<file path="src/rtl/uart_rx_fsm_if.sv">
// Control/status bundle between the UART RX control FSM and its datapath
// (sampler, deserializer, start/parity/stop checkers).
// master: the FSM (drives enables, counters, data_valid).
// slave : the datapath (drives checker results back).
interface uart_rx_fsm_if #(
  parameter int PRESCALE_W = 6
);
  logic                  dat_samp_en;
  logic [PRESCALE_W-1:0] edge_cnt;
  logic [3:0]            bit_cnt;
  logic                  deser_en;
  logic                  strt_chk_en;
  logic                  par_chk_en;
  logic                  stp_chk_en;
  logic                  data_valid;
  logic                  par_err;
  logic                  strt_glitch;
  logic                  stp_err;

  modport master (
    output dat_samp_en, edge_cnt, bit_cnt, deser_en,
           strt_chk_en, par_chk_en, stp_chk_en, data_valid,
    input  par_err, strt_glitch, stp_err
  );

  modport slave (
    input  dat_samp_en, edge_cnt, bit_cnt, deser_en,
           strt_chk_en, par_chk_en, stp_chk_en, data_valid,
    output par_err, strt_glitch, stp_err
  );
endinterface

</file>
<file path="src/rtl/uart_rx_fsm.sv">
// UART receiver control FSM.
// Frame: start, DATA_WIDTH data bits LSB-first, optional parity, stop.
// Owns the oversampling edge counter and bit counter, strobes the sampler,
// deserializer and checkers, and pulses data_valid once per good frame.
// Optional build macro UART_RX_ERR_CNT_EN adds a saturating 8-bit count
// of dropped frames on port err_cnt.
module uart_rx_fsm #(
  parameter int DATA_WIDTH = 8,
  parameter int PRESCALE_W = 6
) (
  input  logic                  CLK,
  input  logic                  RST,
  input  logic                  RX_IN,
  input  logic                  PAR_EN,
  input  logic [PRESCALE_W-1:0] Prescale,
  uart_rx_fsm_if.master         ctl
`ifdef UART_RX_ERR_CNT_EN
  ,
  output logic [7:0]            err_cnt
`endif
);

  typedef enum logic [2:0] {
    IDLE   = 3'd0,
    START  = 3'd1,
    DATA   = 3'd2,
    PARITY = 3'd3,
    STOP   = 3'd4
  } state_e;

  state_e                state;
  logic [PRESCALE_W-1:0] presc_q;
  logic [PRESCALE_W-1:0] edge_q;
  logic [3:0]            bit_q;
  logic                  dv_q;

  // Bit-timing landmarks derived from the prescale latched at frame start.
  logic [PRESCALE_W-1:0] half;
  logic [PRESCALE_W-1:0] strb_edge;
  logic [PRESCALE_W-1:0] last_edge;
  logic                  end_of_bit;
  logic                  at_strb;
  logic [PRESCALE_W-1:0] edge_nxt;
  logic [3:0]            bit_nxt;
  logic                  last_data;

  assign half       = presc_q >> 1;
  // Sampler votes at H-1, H, H+1; its result is stable from H+2.
  assign strb_edge  = half + PRESCALE_W'(2);
  assign last_edge  = presc_q - PRESCALE_W'(1);
  assign end_of_bit = (edge_q == last_edge);
  assign at_strb    = (edge_q == strb_edge);
  assign last_data  = (bit_q == 4'(DATA_WIDTH));

  // Free-running advance used by every active state; wraps at end of bit.
  assign edge_nxt = end_of_bit ? '0 : edge_q + PRESCALE_W'(1);
  assign bit_nxt  = end_of_bit ? bit_q + 4'd1 : bit_q;

  // Drop conditions are also what the optional error counter counts.
  logic drop;
  assign drop = end_of_bit &&
                (((state == START)  && ctl.strt_glitch) ||
                 ((state == PARITY) && ctl.par_err)     ||
                 ((state == STOP)   && ctl.stp_err));

  // Main FSM: state, counters, latched prescale and registered data_valid.
  always_ff @(posedge CLK or negedge RST) begin
    if (!RST) begin
      state   <= IDLE;
      presc_q <= '0;
      edge_q  <= '0;
      bit_q   <= '0;
      dv_q    <= 1'b0;
    end else begin
      dv_q <= 1'b0;
      case (state)
        IDLE: begin
          edge_q <= '0;
          bit_q  <= '0;
          if (!RX_IN) begin
            state   <= START;
            presc_q <= Prescale;
          end
        end

        START: begin
          edge_q <= edge_nxt;
          bit_q  <= bit_nxt;
          if (end_of_bit) begin
            if (ctl.strt_glitch) begin
              state  <= IDLE;
              edge_q <= '0;
              bit_q  <= '0;
            end else begin
              state <= DATA;
            end
          end
        end

        DATA: begin
          edge_q <= edge_nxt;
          bit_q  <= bit_nxt;
          // PAR_EN only matters here, so a mid-frame change cannot
          // split one frame across two formats.
          if (end_of_bit && last_data)
            state <= PAR_EN ? PARITY : STOP;
        end

        PARITY: begin
          edge_q <= edge_nxt;
          bit_q  <= bit_nxt;
          if (end_of_bit) begin
            if (ctl.par_err) begin
              state  <= IDLE;
              edge_q <= '0;
              bit_q  <= '0;
            end else begin
              state <= STOP;
            end
          end
        end

        STOP: begin
          edge_q <= edge_nxt;
          bit_q  <= bit_nxt;
          if (end_of_bit) begin
            edge_q <= '0;
            bit_q  <= '0;
            if (ctl.stp_err) begin
              state <= IDLE;
            end else begin
              dv_q <= 1'b1;
              // Line already low at stop end: next start bit follows
              // directly, so skip IDLE and re-latch the prescale.
              if (!RX_IN) begin
                state   <= START;
                presc_q <= Prescale;
              end else begin
                state <= IDLE;
              end
            end
          end
        end

        default: begin
          state  <= IDLE;
          edge_q <= '0;
          bit_q  <= '0;
        end
      endcase
    end
  end

  logic samp_en, deser_en, strt_en, par_en, stp_en;

  // One-cycle strobes decoded from state and edge position; zero in IDLE
  // and in any unused encoding.
  always_comb begin
    samp_en  = 1'b0;
    deser_en = 1'b0;
    strt_en  = 1'b0;
    par_en   = 1'b0;
    stp_en   = 1'b0;
    case (state)
      START: begin
        samp_en = 1'b1;
        strt_en = at_strb;
      end
      DATA: begin
        samp_en  = 1'b1;
        deser_en = at_strb;
      end
      PARITY: begin
        samp_en = 1'b1;
        par_en  = at_strb;
      end
      STOP: begin
        samp_en = 1'b1;
        stp_en  = at_strb;
      end
      default: ;
    endcase
  end

  assign ctl.dat_samp_en = samp_en;
  assign ctl.edge_cnt    = edge_q;
  assign ctl.bit_cnt     = bit_q;
  assign ctl.deser_en    = deser_en;
  assign ctl.strt_chk_en = strt_en;
  assign ctl.par_chk_en  = par_en;
  assign ctl.stp_chk_en  = stp_en;
  assign ctl.data_valid  = dv_q;

`ifdef UART_RX_ERR_CNT_EN
  logic [7:0] err_q;

  // Saturating count of frames dropped by any checker.
  always_ff @(posedge CLK or negedge RST) begin
    if (!RST)
      err_q <= '0;
    else if (drop && (err_q != 8'hFF))
      err_q <= err_q + 8'd1;
  end

  assign err_cnt = err_q;
`else
  logic unused_drop;
  assign unused_drop = drop;
`endif

endmodule
</file>
<file path="src/flat_wrapper.sv">
// flat-port wrapper written by rule: the top's interface ports become plain ports
module uart_rx_fsm_flat 
#(
  parameter int DATA_WIDTH = 8,
  parameter int PRESCALE_W = 6
)
  (CLK, RST, RX_IN, PAR_EN, Prescale, ctl_dat_samp_en, ctl_edge_cnt, ctl_bit_cnt, ctl_deser_en, ctl_strt_chk_en, ctl_par_chk_en, ctl_stp_chk_en, ctl_data_valid, ctl_par_err, ctl_strt_glitch, ctl_stp_err);
  uart_rx_fsm_if #(.PRESCALE_W(PRESCALE_W)) ctl_i ();
  input  logic CLK;
  input  logic RST;
  input  logic RX_IN;
  input  logic PAR_EN;
  input  logic [PRESCALE_W-1:0] Prescale;
  output wire logic [$bits(ctl_i.dat_samp_en)-1:0] ctl_dat_samp_en;
  output wire logic [$bits(ctl_i.edge_cnt)-1:0] ctl_edge_cnt;
  output wire logic [$bits(ctl_i.bit_cnt)-1:0] ctl_bit_cnt;
  output wire logic [$bits(ctl_i.deser_en)-1:0] ctl_deser_en;
  output wire logic [$bits(ctl_i.strt_chk_en)-1:0] ctl_strt_chk_en;
  output wire logic [$bits(ctl_i.par_chk_en)-1:0] ctl_par_chk_en;
  output wire logic [$bits(ctl_i.stp_chk_en)-1:0] ctl_stp_chk_en;
  output wire logic [$bits(ctl_i.data_valid)-1:0] ctl_data_valid;
  input wire logic [$bits(ctl_i.par_err)-1:0] ctl_par_err;
  input wire logic [$bits(ctl_i.strt_glitch)-1:0] ctl_strt_glitch;
  input wire logic [$bits(ctl_i.stp_err)-1:0] ctl_stp_err;
  assign ctl_dat_samp_en = ctl_i.dat_samp_en;
  assign ctl_edge_cnt = ctl_i.edge_cnt;
  assign ctl_bit_cnt = ctl_i.bit_cnt;
  assign ctl_deser_en = ctl_i.deser_en;
  assign ctl_strt_chk_en = ctl_i.strt_chk_en;
  assign ctl_par_chk_en = ctl_i.par_chk_en;
  assign ctl_stp_chk_en = ctl_i.stp_chk_en;
  assign ctl_data_valid = ctl_i.data_valid;
  assign ctl_i.par_err = ctl_par_err;
  assign ctl_i.strt_glitch = ctl_strt_glitch;
  assign ctl_i.stp_err = ctl_stp_err;
  uart_rx_fsm #(.DATA_WIDTH(DATA_WIDTH), .PRESCALE_W(PRESCALE_W)) u_core (.CLK(CLK), .RST(RST), .RX_IN(RX_IN), .PAR_EN(PAR_EN), .Prescale(Prescale), .ctl(ctl_i));
endmodule
</file>
<file path="config.mk">
export PLATFORM = asap7
export DESIGN_NAME = uart_rx_fsm_flat
export DESIGN_NICKNAME = d
export VERILOG_FILES = /design/src/rtl/uart_rx_fsm_if.sv /design/src/rtl/uart_rx_fsm.sv /design/src/flat_wrapper.sv
export SDC_FILE = /design/constraint.sdc
export NUM_CORES = 1
export LEC_CHECK = 0
export ABC_AREA = 1
export BUFFER_PORTS_ARGS = -buffer_cell BUFx4_ASAP7_75t_R
export CELL_PAD_IN_SITES_DETAIL_PLACEMENT = 1
export CELL_PAD_IN_SITES_GLOBAL_PLACEMENT = 1
export CORE_ASPECT_RATIO = 1.2
export CORE_UTILIZATION = 45
export CORNER = TC
export DETAILED_ROUTE_END_ITERATION = 8
export PLACE_DENSITY = 0.81
export SLEW_MARGIN = 25
export SYNTH_ARGS = -nofsm -noshare
export SYNTH_HDL_FRONTEND = slang
export SYNTH_SLANG_ARGS = --single-unit
</file>
<file path="constraint.sdc">
# times in ps, capacitances in fF
create_clock -name CLK -period 340 [get_ports CLK]
set_input_delay 68 -clock CLK [delete_from_list [all_inputs] [get_ports CLK]]
set_output_delay 68 -clock CLK [all_outputs]
set_load 1 [all_outputs]
</file>
==> out/results.txt, run 1 <==
outcome: finished with violations
failing checks: negative setup slack
Yosys warning count: 1
Total Routing Usage GR: 7.25%
die height: 10.2 um
Mapped Cells: 199
CP dominant cell by count: XOR2x2
Peak supply drop: 3.93 mV
CP max FO: 4
Crit. path cell count: 6
CTS root buf: BUFx2
Worst Reg2Reg Path Length in Cells: 13
Clock Latency Late Sink: 48 ps
FF-to-FF Start: u_core.presc_q[2]
Leak: 26.8 nW
Power Total: 0.000554 W
via count: 1,796
Initial Util: 46.1%
ANT nets after route: 0
TritonCTS Buffers: 3
fillcell total: 444
IO Pins: 29
Setup CP Type: reg -> out
maxcap violations: 0
first-pass GRT wire length: 816 um
CTS HTree Levels: 1
Via density: 5.61
GRT overflow: 0
WL M2: 173 um
CTS Buffer Depth: 2
WP data arrival: 297 ps
n_diodes: 0
Relative slew margins: 76.6%
CP Data Required Time: 272 ps
DRC viols: 0
cts hold-fix bufs: 0
Pre-antenna DRT Iters: 2
FF-to-FF setup slack: -0.6 ps
Synth cell types: 27
IO Port Bufs: 28
PD cells: 16,800 nW/um^2
CP bufs+invs: 1
worst slew pin tran: 74.8 ps
RSZ-0062 raised after global routing: yes
Hold Crit Class: in -> async
final setup vio count: 5
CORE AREA: 54.7 um^2
Die ar.: 90.0 um^2
DP HPWL: 425 um
Final GP Congestion: 0.512
die width: 8.83 um
fin crit period: 365 ps
register bit total from synthesis: 20
clock sink count: 20
fin crit share: 107%
crit-path cells: NOR2x2 > XOR2x2 > XOR2x2 > AND5x2 > AND2x2 > BUFx6f
commonest non-fill, non-tap cell in the layout: INVx1
num rows: 30
fraction of layout cells with a size suffix above 1: 38.8%
Routed WL: 510 um
DR WL M3: 293 um
Crit Reg-Reg Endpoint: u_core.presc_q[0]
Largest delay share family, worst path: simple AND/OR/NAND/NOR gates
most frequent cells in the layout: INVx1, BUFx4, DFFASRHQNx1, TIEHIx1
CTS tree: built
Worst Skew: 4.61 ps
CP endpoint kind: output port
nets: 274
CP max stage delay: 84 ps
fin. max-slew vios: 0
DR WL/cell: 1.59 um
worst setup margin: -25.2 ps
Reg clk slew, reported paths: 36 ps
worst slack, placed: 3.84 ps
Synth-to-Final Area Change: 30.8%
critical path's slowest cell: DFFASRHQNx1
vias in the first global route: 1,842
Setup crit start kind: flop
Total Neg Setup Slack: -98.4 ps
Final Hold Fails: 0
pin count of the biggest net entering global routing: 21
Synth Area per Inst: 0.127 um^2
sequential share of the synthesized area: 30.1%
routed wl M4: 27 um
f_max: 2740 MHz
Netlist Area Pre-Place: 25.2 um^2
Worst Setup SP: u_core.presc_q[3]
CP Capture Point: ctl_stp_chk_en
1st-iter DRT viols: 13
## through the flow
stage	instances	area (um^2)	hold slack [ps]	utilization (%)
CTS	314	31.7	19.9	57.9
detailed placement	307	30.7	69.0	56.2
finish	320	32.9	20.5	60.2
floorplan	218	26.0	46.8	-
global placement	307	30.7	67.7	56.2
global route	320	32.9	18.0	60.2
## how the worst min path moves through the flow
stage,depth (start not counted),slack (ps),endpoint
floorplan,0,47,u_core.ctl.bit_cnt[0]
global placement,1,68,u_core.ctl.bit_cnt[0]
detailed placement,1,69,u_core.ctl.bit_cnt[0]
CTS,1,20,u_core.state[0]
global route,1,18,u_core.ctl.bit_cnt[2]
finish,1,21,u_core.state[0]
## cells by family after synthesis
group / synth area share, %
flops: 30.1
buf+inv: 9.96
simple gates: 33.1
xor+xnor: 10.3
other cells: 0.174
compound gates: 16.4
## cell usage after synthesis, drive strengths merged
cell | number | area, um^2
AND3 | 12 | 1.05
AND2 | 10 | 0.933
OA22 | 1 | 0.146
DFFASRHQN | 20 | 7.58
XOR2 | 14 | 2.27
AND5 | 1 | 0.117
XNOR2 | 2 | 0.321
INV | 40 | 1.78
OAI21 | 16 | 1.87
AOI21 | 9 | 1.05
OA21 | 3 | 0.306
AND4 | 3 | 0.306
AO21 | 5 | 0.437
BUF | 8 | 0.729
NOR2 | 22 | 2.22
TIEHI | 1 | 0.0437
NAND3 | 10 | 1.60
AOI221 | 1 | 0.204
OA211 | 1 | 0.117
OR3 | 4 | 0.350
NAND2 | 16 | 1.75
## where the power goes
group	leakage, nW	switching (W)	internal [W]
sequential	3.12	0.0000271	0.0000828
combinational	23.4	0.000217	0.000193
clock	0.281	0.0000229	0.0000104
total	26.8	0.000267	0.000286
## flip-flops by register name (all words and copies together) (netlist names)
register and cells:
u_core.ctl.edge_cnt 6, u_core.presc_q 6, u_core.ctl.bit_cnt 4, u_core.state 3
u_core.ctl.data_valid 1
## final cells by class
type                    count  area (um^2)  area share [%]
multi-input cells         130         15.8            48.0
flip-flops and latches     20         7.58            23.0
repair buffers             46         4.84            14.7
inverters                  40         1.79            5.44
well taps                  60         1.75            5.31
tie cells                  20        0.875            2.66
clock buffers               3        0.219           0.664
clock inverters             1       0.0729           0.221
## what timing repair did
| item | in CTS | in global routing |
|---|---|---|
| pin swaps | 6 | 3 |
| gates resized for setup | 11 | 9 |
| endpoints found under the setup margin | 5 | 8 |
| setup buffers | 3 | 6 |
## metal layers
layer / up-vias / part of all wire, % / GRT usage, %
M6: 0 / 0 / 0
M7: - / 0 / 0
M5: 0 / 3.1 / 2.05
M2: 976 / 34 / 13.1
M1: 719 / - / -
M4: 21 / 5.3 / 1.52
M3: 80 / 57 / 17.9
Note: power is estimated with default switching activity, not from simulation.
==> run 2, diff against run 1 <==
- CORE_ASPECT_RATIO: 1.2 -> unset
==> out/results.txt, run 2 (synthesis results as in run 1) <==
outcome: finished with violations
Setup CP Type: reg -> out
Clock Latency Late Sink: 47 ps (about the same)
PD cells: 16,500 nW/um^2 (-1.7%)
IO Port Bufs: 28 (unchanged)
Reg clk slew, reported paths: 36 ps (about the same)
TritonCTS Buffers: 3 (unchanged)
DP HPWL: 404 um (-4.8%)
1st-iter DRT viols: 8 (-5)
die height: 9.48 um (-7.0%)
via count: 1,739 (-3.2%)
Design Area, Final: 31.7 um^2 (-3.7%)
Worst Skew: 4.09 ps (-0.519 ps)
fin util: 58.4% (-1.9 points)
CTS HTree Levels: 1 (unchanged)
ANT nets after route: 0 (unchanged)
cts hold-fix bufs: 0 (unchanged)
die width: 9.48 um (+7.4%)
CP max FO: 4 (unchanged)
Die ar.: 89.9 um^2 (-0.14%)
Synth-to-Final Area Change: 25.9%
fillcell total: 426 (-4.1%)
Routed WL: 477 um (-6.5%)
RSZ-0062 raised after global routing: yes
worst slew pin tran: 58.2 ps (-16.7 ps)
Peak supply drop: 3.68 mV (-6.4%)
worst slack, placed: 5.25 ps (+1.41 ps)
dpl cells: 303 (-1.3%)
commonest non-fill, non-tap cell in the layout: INVx1
Via density: 5.65 (+0.60%)
nets: 268 (-2.2%)
fin. max-slew vios: 0 (unchanged)
fin crit period: 373 ps (+7.69 ps)
Comb pwr share: 71.5% (-2.6 points)
worst setup margin: -32.9 ps (-7.69 ps)
fraction of layout cells with a size suffix above 1: 35.0% (-3.8 points)
n_diodes: 0 (unchanged)
most frequent cells in the layout: INVx1, BUFx4, DFFASRHQNx1, TIEHIx1, NOR2x1
DRC viols: 0 (unchanged)
Final GP Congestion: 0.518 (+1.2%)
Final Hold Fails: 0 (unchanged)
CTS root buf: BUFx2
failing checks: negative setup slack
switching power share of the total: 47.8% (-0.48 points)
clock network power share: 7.8% (+1.8 points)
IO Pins: 29 (unchanged)
Pre-antenna DRT Iters: 2 (unchanged)
final setup vio count: 4 (-1)
Relative slew margins: 81.8% (+5.2 points)
CTS tree: built
fin cells: 308 (-3.8%)
WP data arrival: 305 ps (+8 ps)
GRT overflow: 0 (unchanged)
fin crit share: 110% (+2.3 points)
f_max: 2680 MHz (-2.1%)
internal power: 0.000274 W (-4.5%)
CP endpoint kind: output port
placed cell area: 30.7 um^2 (unchanged)
Initial Util: 46.4% (+0.30 points)
Sw Pwr: 0.000250 W (-6.3%)
Hold Crit Class: in -> async
CORE AREA: 54.3 um^2 (-0.64%)
num rows: 27 (-10%)
clock sink count: 20 (unchanged)
Leak: 25.6 nW (-4.3%)
maxcap violations: 0 (unchanged)
vias in the first global route: 1,820 (-1.2%)
pin count of the biggest net entering global routing: 21 (unchanged)
DR WL/cell: 1.55 um (-2.8%)
CP Data Required Time: 272 ps (about the same)
Reg power frac: 20.7% (+0.9 points)
Setup crit start kind: flop
first-pass GRT wire length: 827 um (+1.3%)
Total Routing Usage GR: 7.19% (-0.057 points)
CTS Buffer Depth: 2 (unchanged)
[run 2: changes by cell type in the layout (fill, tap and decap cells not counted), sizes merged]
cell,previous run,this run
BUF,49,44
INV,41,40
[run 2: layout make-up]
class                   count  area, um^2  share of cell area (%)
tie cells                  20       0.875                    2.76
repair buffers             40        4.14                    13.1
well taps                  54        1.57                    4.97
flip-flops and latches     20        7.58                    23.9
clock buffers               4       0.394                    1.24
inverters                  40        1.78                    5.61
multi-input cells         130        15.4                    48.5
[run 2: final timing paths]
check	startpoint	end	slack, ps	cells after the start
worst max-delay path	u_core.presc_q[3]	ctl_par_chk_en	-33	6
worst min-delay path	RST	u_core.ctl.edge_cnt[0]	19	1
worst max register to register	u_core.presc_q[3]	u_core.presc_q[5]	13	11
worst min register to register	u_core.presc_q[5]	u_core.presc_q[5]	66	1
max in group asynchronous	RST	u_core.presc_q[0]	298	1
min in group CLK	Prescale[5]	u_core.presc_q[5]	45	3
[run 2: stage by stage]
stage,hold WS [ps],TNS [ps],power (W)
final,19.2,-127,0.000524
after CTS,20.3,-132,0.000527
after global routing,19.8,-160,0.000548
after detailed placement,68.5,0,0.000481
after floorplan,46.8,0,0.000426
after global placement,68.0,0,0.000476
[run 2: layer usage]
layer / vias up / GRT usage (%) / wire length, um
M7: - / 0 / 0
M6: 0 / 0 / 0
M5: 0 / 1.63 / 10
M4: 16 / 1.29 / 26
M3: 61 / 16.5 / 257
M2: 953 / 15.0 / 183
M1: 709 / - / -
[run 2: power groups by stage]
stage                     Sequential (W)  Combinational [W]  Clock [W]
after floorplan                 0.000105           0.000321          0
after global placement          0.000110           0.000366          0
after detailed placement        0.000111           0.000370          0
after CTS                       0.000109           0.000377  0.0000412
after global routing            0.000111           0.000395  0.0000426
final                           0.000108           0.000375  0.0000410
[run 2: worst max-delay path, cell delays in order, from the launching register on]
cell and delay, ps:
DFFASRHQNx1 83, NOR2x1 28, XOR2x2 32, XOR2x2 34
AND5x2 39, AND2x2 25, BUFx6f 16
[run 2: what timing repair did]
item / in CTS / in global routing
gates resized for setup: 12 / 1
endpoints found under the setup margin: 5 / 6
pin swaps: 6 / 3
setup buffers: 0 / 1
==> run 3, diff against run 2 <==
- ABC_AREA: 1 -> unset
- PLACE_DENSITY: 0.81 -> 0.82
==> out/results.txt, run 3 <==
outcome: finished with violations
failing checks: negative setup slack
Yosys top cell by area: DFFASRHQNx1
worst slack, placed: 14.7 ps (+9.43 ps)
fraction of layout cells with a size suffix above 1: 44.7% (+9.6 points)
Clock Latency Late Sink: 47 ps (about the same)
Reg area: 7.58 um^2 (unchanged)
Routed WL: 471 um (-1.3%)
DR WL/cell: 1.78 um (+15%)
Worst Skew: 4.11 ps (+0.0195 ps)
TritonCTS Buffers: 3 (unchanged)
Via density: 6.25 (+11%)
Yosys top cell area share: 34.8% (+4.6 points)
vias in the first global route: 1,665 (-8.5%)
Pre-antenna DRT Iters: 4 (+2)
CTS HTree Levels: 1 (unchanged)
CP Data Required Time: 272 ps (about the same)
commonest cells in the netlist: INVx1, DFFASRHQNx1, AND3x1, OA211x2
most numerous cell in the Yosys netlist: INVx1
fin. max-slew vios: 0 (unchanged)
Mapped Cells: 160 (-20%)
ANT nets after route: 0 (unchanged)
Synth cell types: 34 (+26%)
final setup vio count: 4 (unchanged)
CTS root buf: BUFx2
Final GP Congestion: 0.510 (-1.5%)
Top FF cell, synth: DFFASRHQNx1
worst setup margin: -31.5 ps (+1.37 ps)
1st-iter DRT viols: 33 (+25)
IO Pins: 29 (unchanged)
Yosys warning count: 1 (unchanged)
hold slack: 19.9 ps (+0.741 ps)
pin count of the biggest net entering global routing: 21 (unchanged)
fillcell total: 337 (-21%)
FF-to-FF Start: u_core.presc_q[2]
RSZ-0062 raised after global routing: yes
worst slew pin tran: 86.3 ps (+28.1 ps)
DRC viols: 0 (unchanged)
Setup CP Type: reg -> out
DP HPWL: 364 um (-10%)
f_max: 2690 MHz (+0.37%)
Setup crit start kind: flop
Crit Reg-Reg Endpoint: u_core.state[2]
most frequent cells in the layout: BUFx4, INVx1, DFFASRHQNx1, TIEHIx1, AND3x1
CP max FO: 6 (+2)
Peak supply drop: 2.95 mV (-20%)
Leak: 22.4 nW (-13%)
CTS tree: built
Post-synth ARST share: 100% (unchanged)
Hold Crit Class: in -> async
PD cells: 16,400 nW/um^2 (-0.86%)
first-pass GRT wire length: 764 um (-7.6%)
die width: 8.96 um (-5.5%)
Die ar.: 80.3 um^2 (-11%)
fin crit period: 372 ps (-1.37 ps)
GRT overflow: 0 (unchanged)
Synth-to-Final Area Change: 26.9%
Synth area leaders: DFFASRHQNx1, AND3x1, OA211x2
fin util: 59.3% (+0.97 points)
Relative slew margins: 73.0% (-8.8 points)
Total Routing Usage GR: 7.57% (+0.38 points)
maxcap violations: 0 (unchanged)
FF-to-FF setup slack: 12 ps (about the same)
CTS Buffer Depth: 2 (unchanged)
via count: 1,656 (-4.8%)
Multi-input gate area: 12.4 um^2 (-19%)
register bit total from synthesis: 20 (unchanged)
Worst Reg2Reg Path Length in Cells: 8 (-3)
IO Port Bufs: 28 (unchanged)
n_diodes: 0 (unchanged)
clock sink count: 20 (unchanged)
Final Hold Fails: 0 (unchanged)
WP data arrival: 304 ps (about the same)
nets: 229 (-15%)
CORE AREA: 46.7 um^2 (-14%)
fin crit share: 109% (-0.40 points)
Netlist Area Pre-Place: 21.8 um^2 (-13%)
Synth Area per Inst: 0.136 um^2 (+7.7%)
Initial Util: 46.8% (+0.40 points)
Reg clk slew, reported paths: 35 ps (about the same)
CP endpoint kind: output port
num rows: 25 (-7.4%)
die height: 8.96 um (-5.5%)
sequential share of the synthesized area: 34.8% (+4.6 points)
commonest non-fill, non-tap cell in the layout: BUFx4
run 3: cell types whose count changed after synthesis, moves of 7 or more:
cell and delta:
INVx1 -15, NAND3x1 -10, AOI21x1 -7, OAI21x1 -12, NOR2x1 -14, OA211x2 +9
run 3: worst max-delay path by stage:
stage / from / endpoint / slack (ps) / depth (start not counted)
4_1_cts: u_core.presc_q[2] / ctl_deser_en / -35 / 7
2_1_floorplan: u_core.presc_q[2] / ctl_deser_en / 41 / 6
3_5_place_dp: u_core.presc_q[2] / ctl_deser_en / 15 / 7
3_3_place_gp: u_core.presc_q[2] / ctl_deser_en / 18 / 7
6_report: u_core.presc_q[2] / ctl_deser_en / -32 / 6
5_1_grt: u_core.presc_q[2] / ctl_deser_en / -39 / 7
run 3: final cells by class:
| cell class | instances | area share, % |
|---|---|---|
| tap | 50 | 5.27 |
| sequential | 20 | 27.4 |
| clock buffer | 4 | 1.42 |
| tie | 20 | 3.16 |
| timing repair buffer | 40 | 14.3 |
| inverter | 23 | 3.63 |
| multi-input combinational | 108 | 44.9 |
run 3: worst max-delay path, cell delays in order, from the launching register on:
cell and delay, ps:
DFFASRHQNx1 72, BUFx3 31, XOR2x2 34, AND4x1 32, AND3x4 31, AND4x1 34
BUFx4f 20
run 3: stage by stage:
| stage | setup TNS, ps | cell area [um^2] | instances | power [W] |
|---|---|---|---|---|
| final | -101 | 27.7 | 265 | 0.000454 |
| after global routing | -131 | 27.7 | 265 | 0.000471 |
| after CTS | -116 | 27.3 | 260 | 0.000444 |
| after detailed placement | 0 | 26.4 | 253 | 0.000392 |
| after global placement | 0 | 26.4 | 253 | 0.000386 |
| after floorplan | 0 | 22.6 | 179 | 0.000356 |
run 3: cells by family (layout without fill, tap and decap cells):
family	after synthesis	count (layout)	share of synthesized area (%)
buffers and inverters	31	67	8.62
AO/OA/AOI/OAI	41	41	21.3
XOR/XNOR	17	17	12.7
other	1	20	0.201
AND/OR/NAND/NOR	50	50	22.4
flip-flops	20	20	34.8
run 3: repair_timing:
action                                  CTS  global route
resized for setup                         5             0
endpoints found under the setup margin    4             6
hold buffers                              0             0
setup buffers                             3             5
pin swaps                                 4             2
run 3: where the power goes:
group | internal (W) | switching (W)
Combinational | 0.000168 | 0.000130
Sequential | 0.0000838 | 0.0000308
Clock | 0.0000190 | 0.0000220
Total | 0.000271 | 0.000182
run 3: per-layer routing:
layer  global-route usage [%]  wire length [um]  share of wire [%]
M2                       15.0               171                 36
M6                          0                 0                  0
M5                       2.42                16                3.4
M7                          0                 0                  0
M4                       1.94                26                5.5
M3                       17.1               256                 54
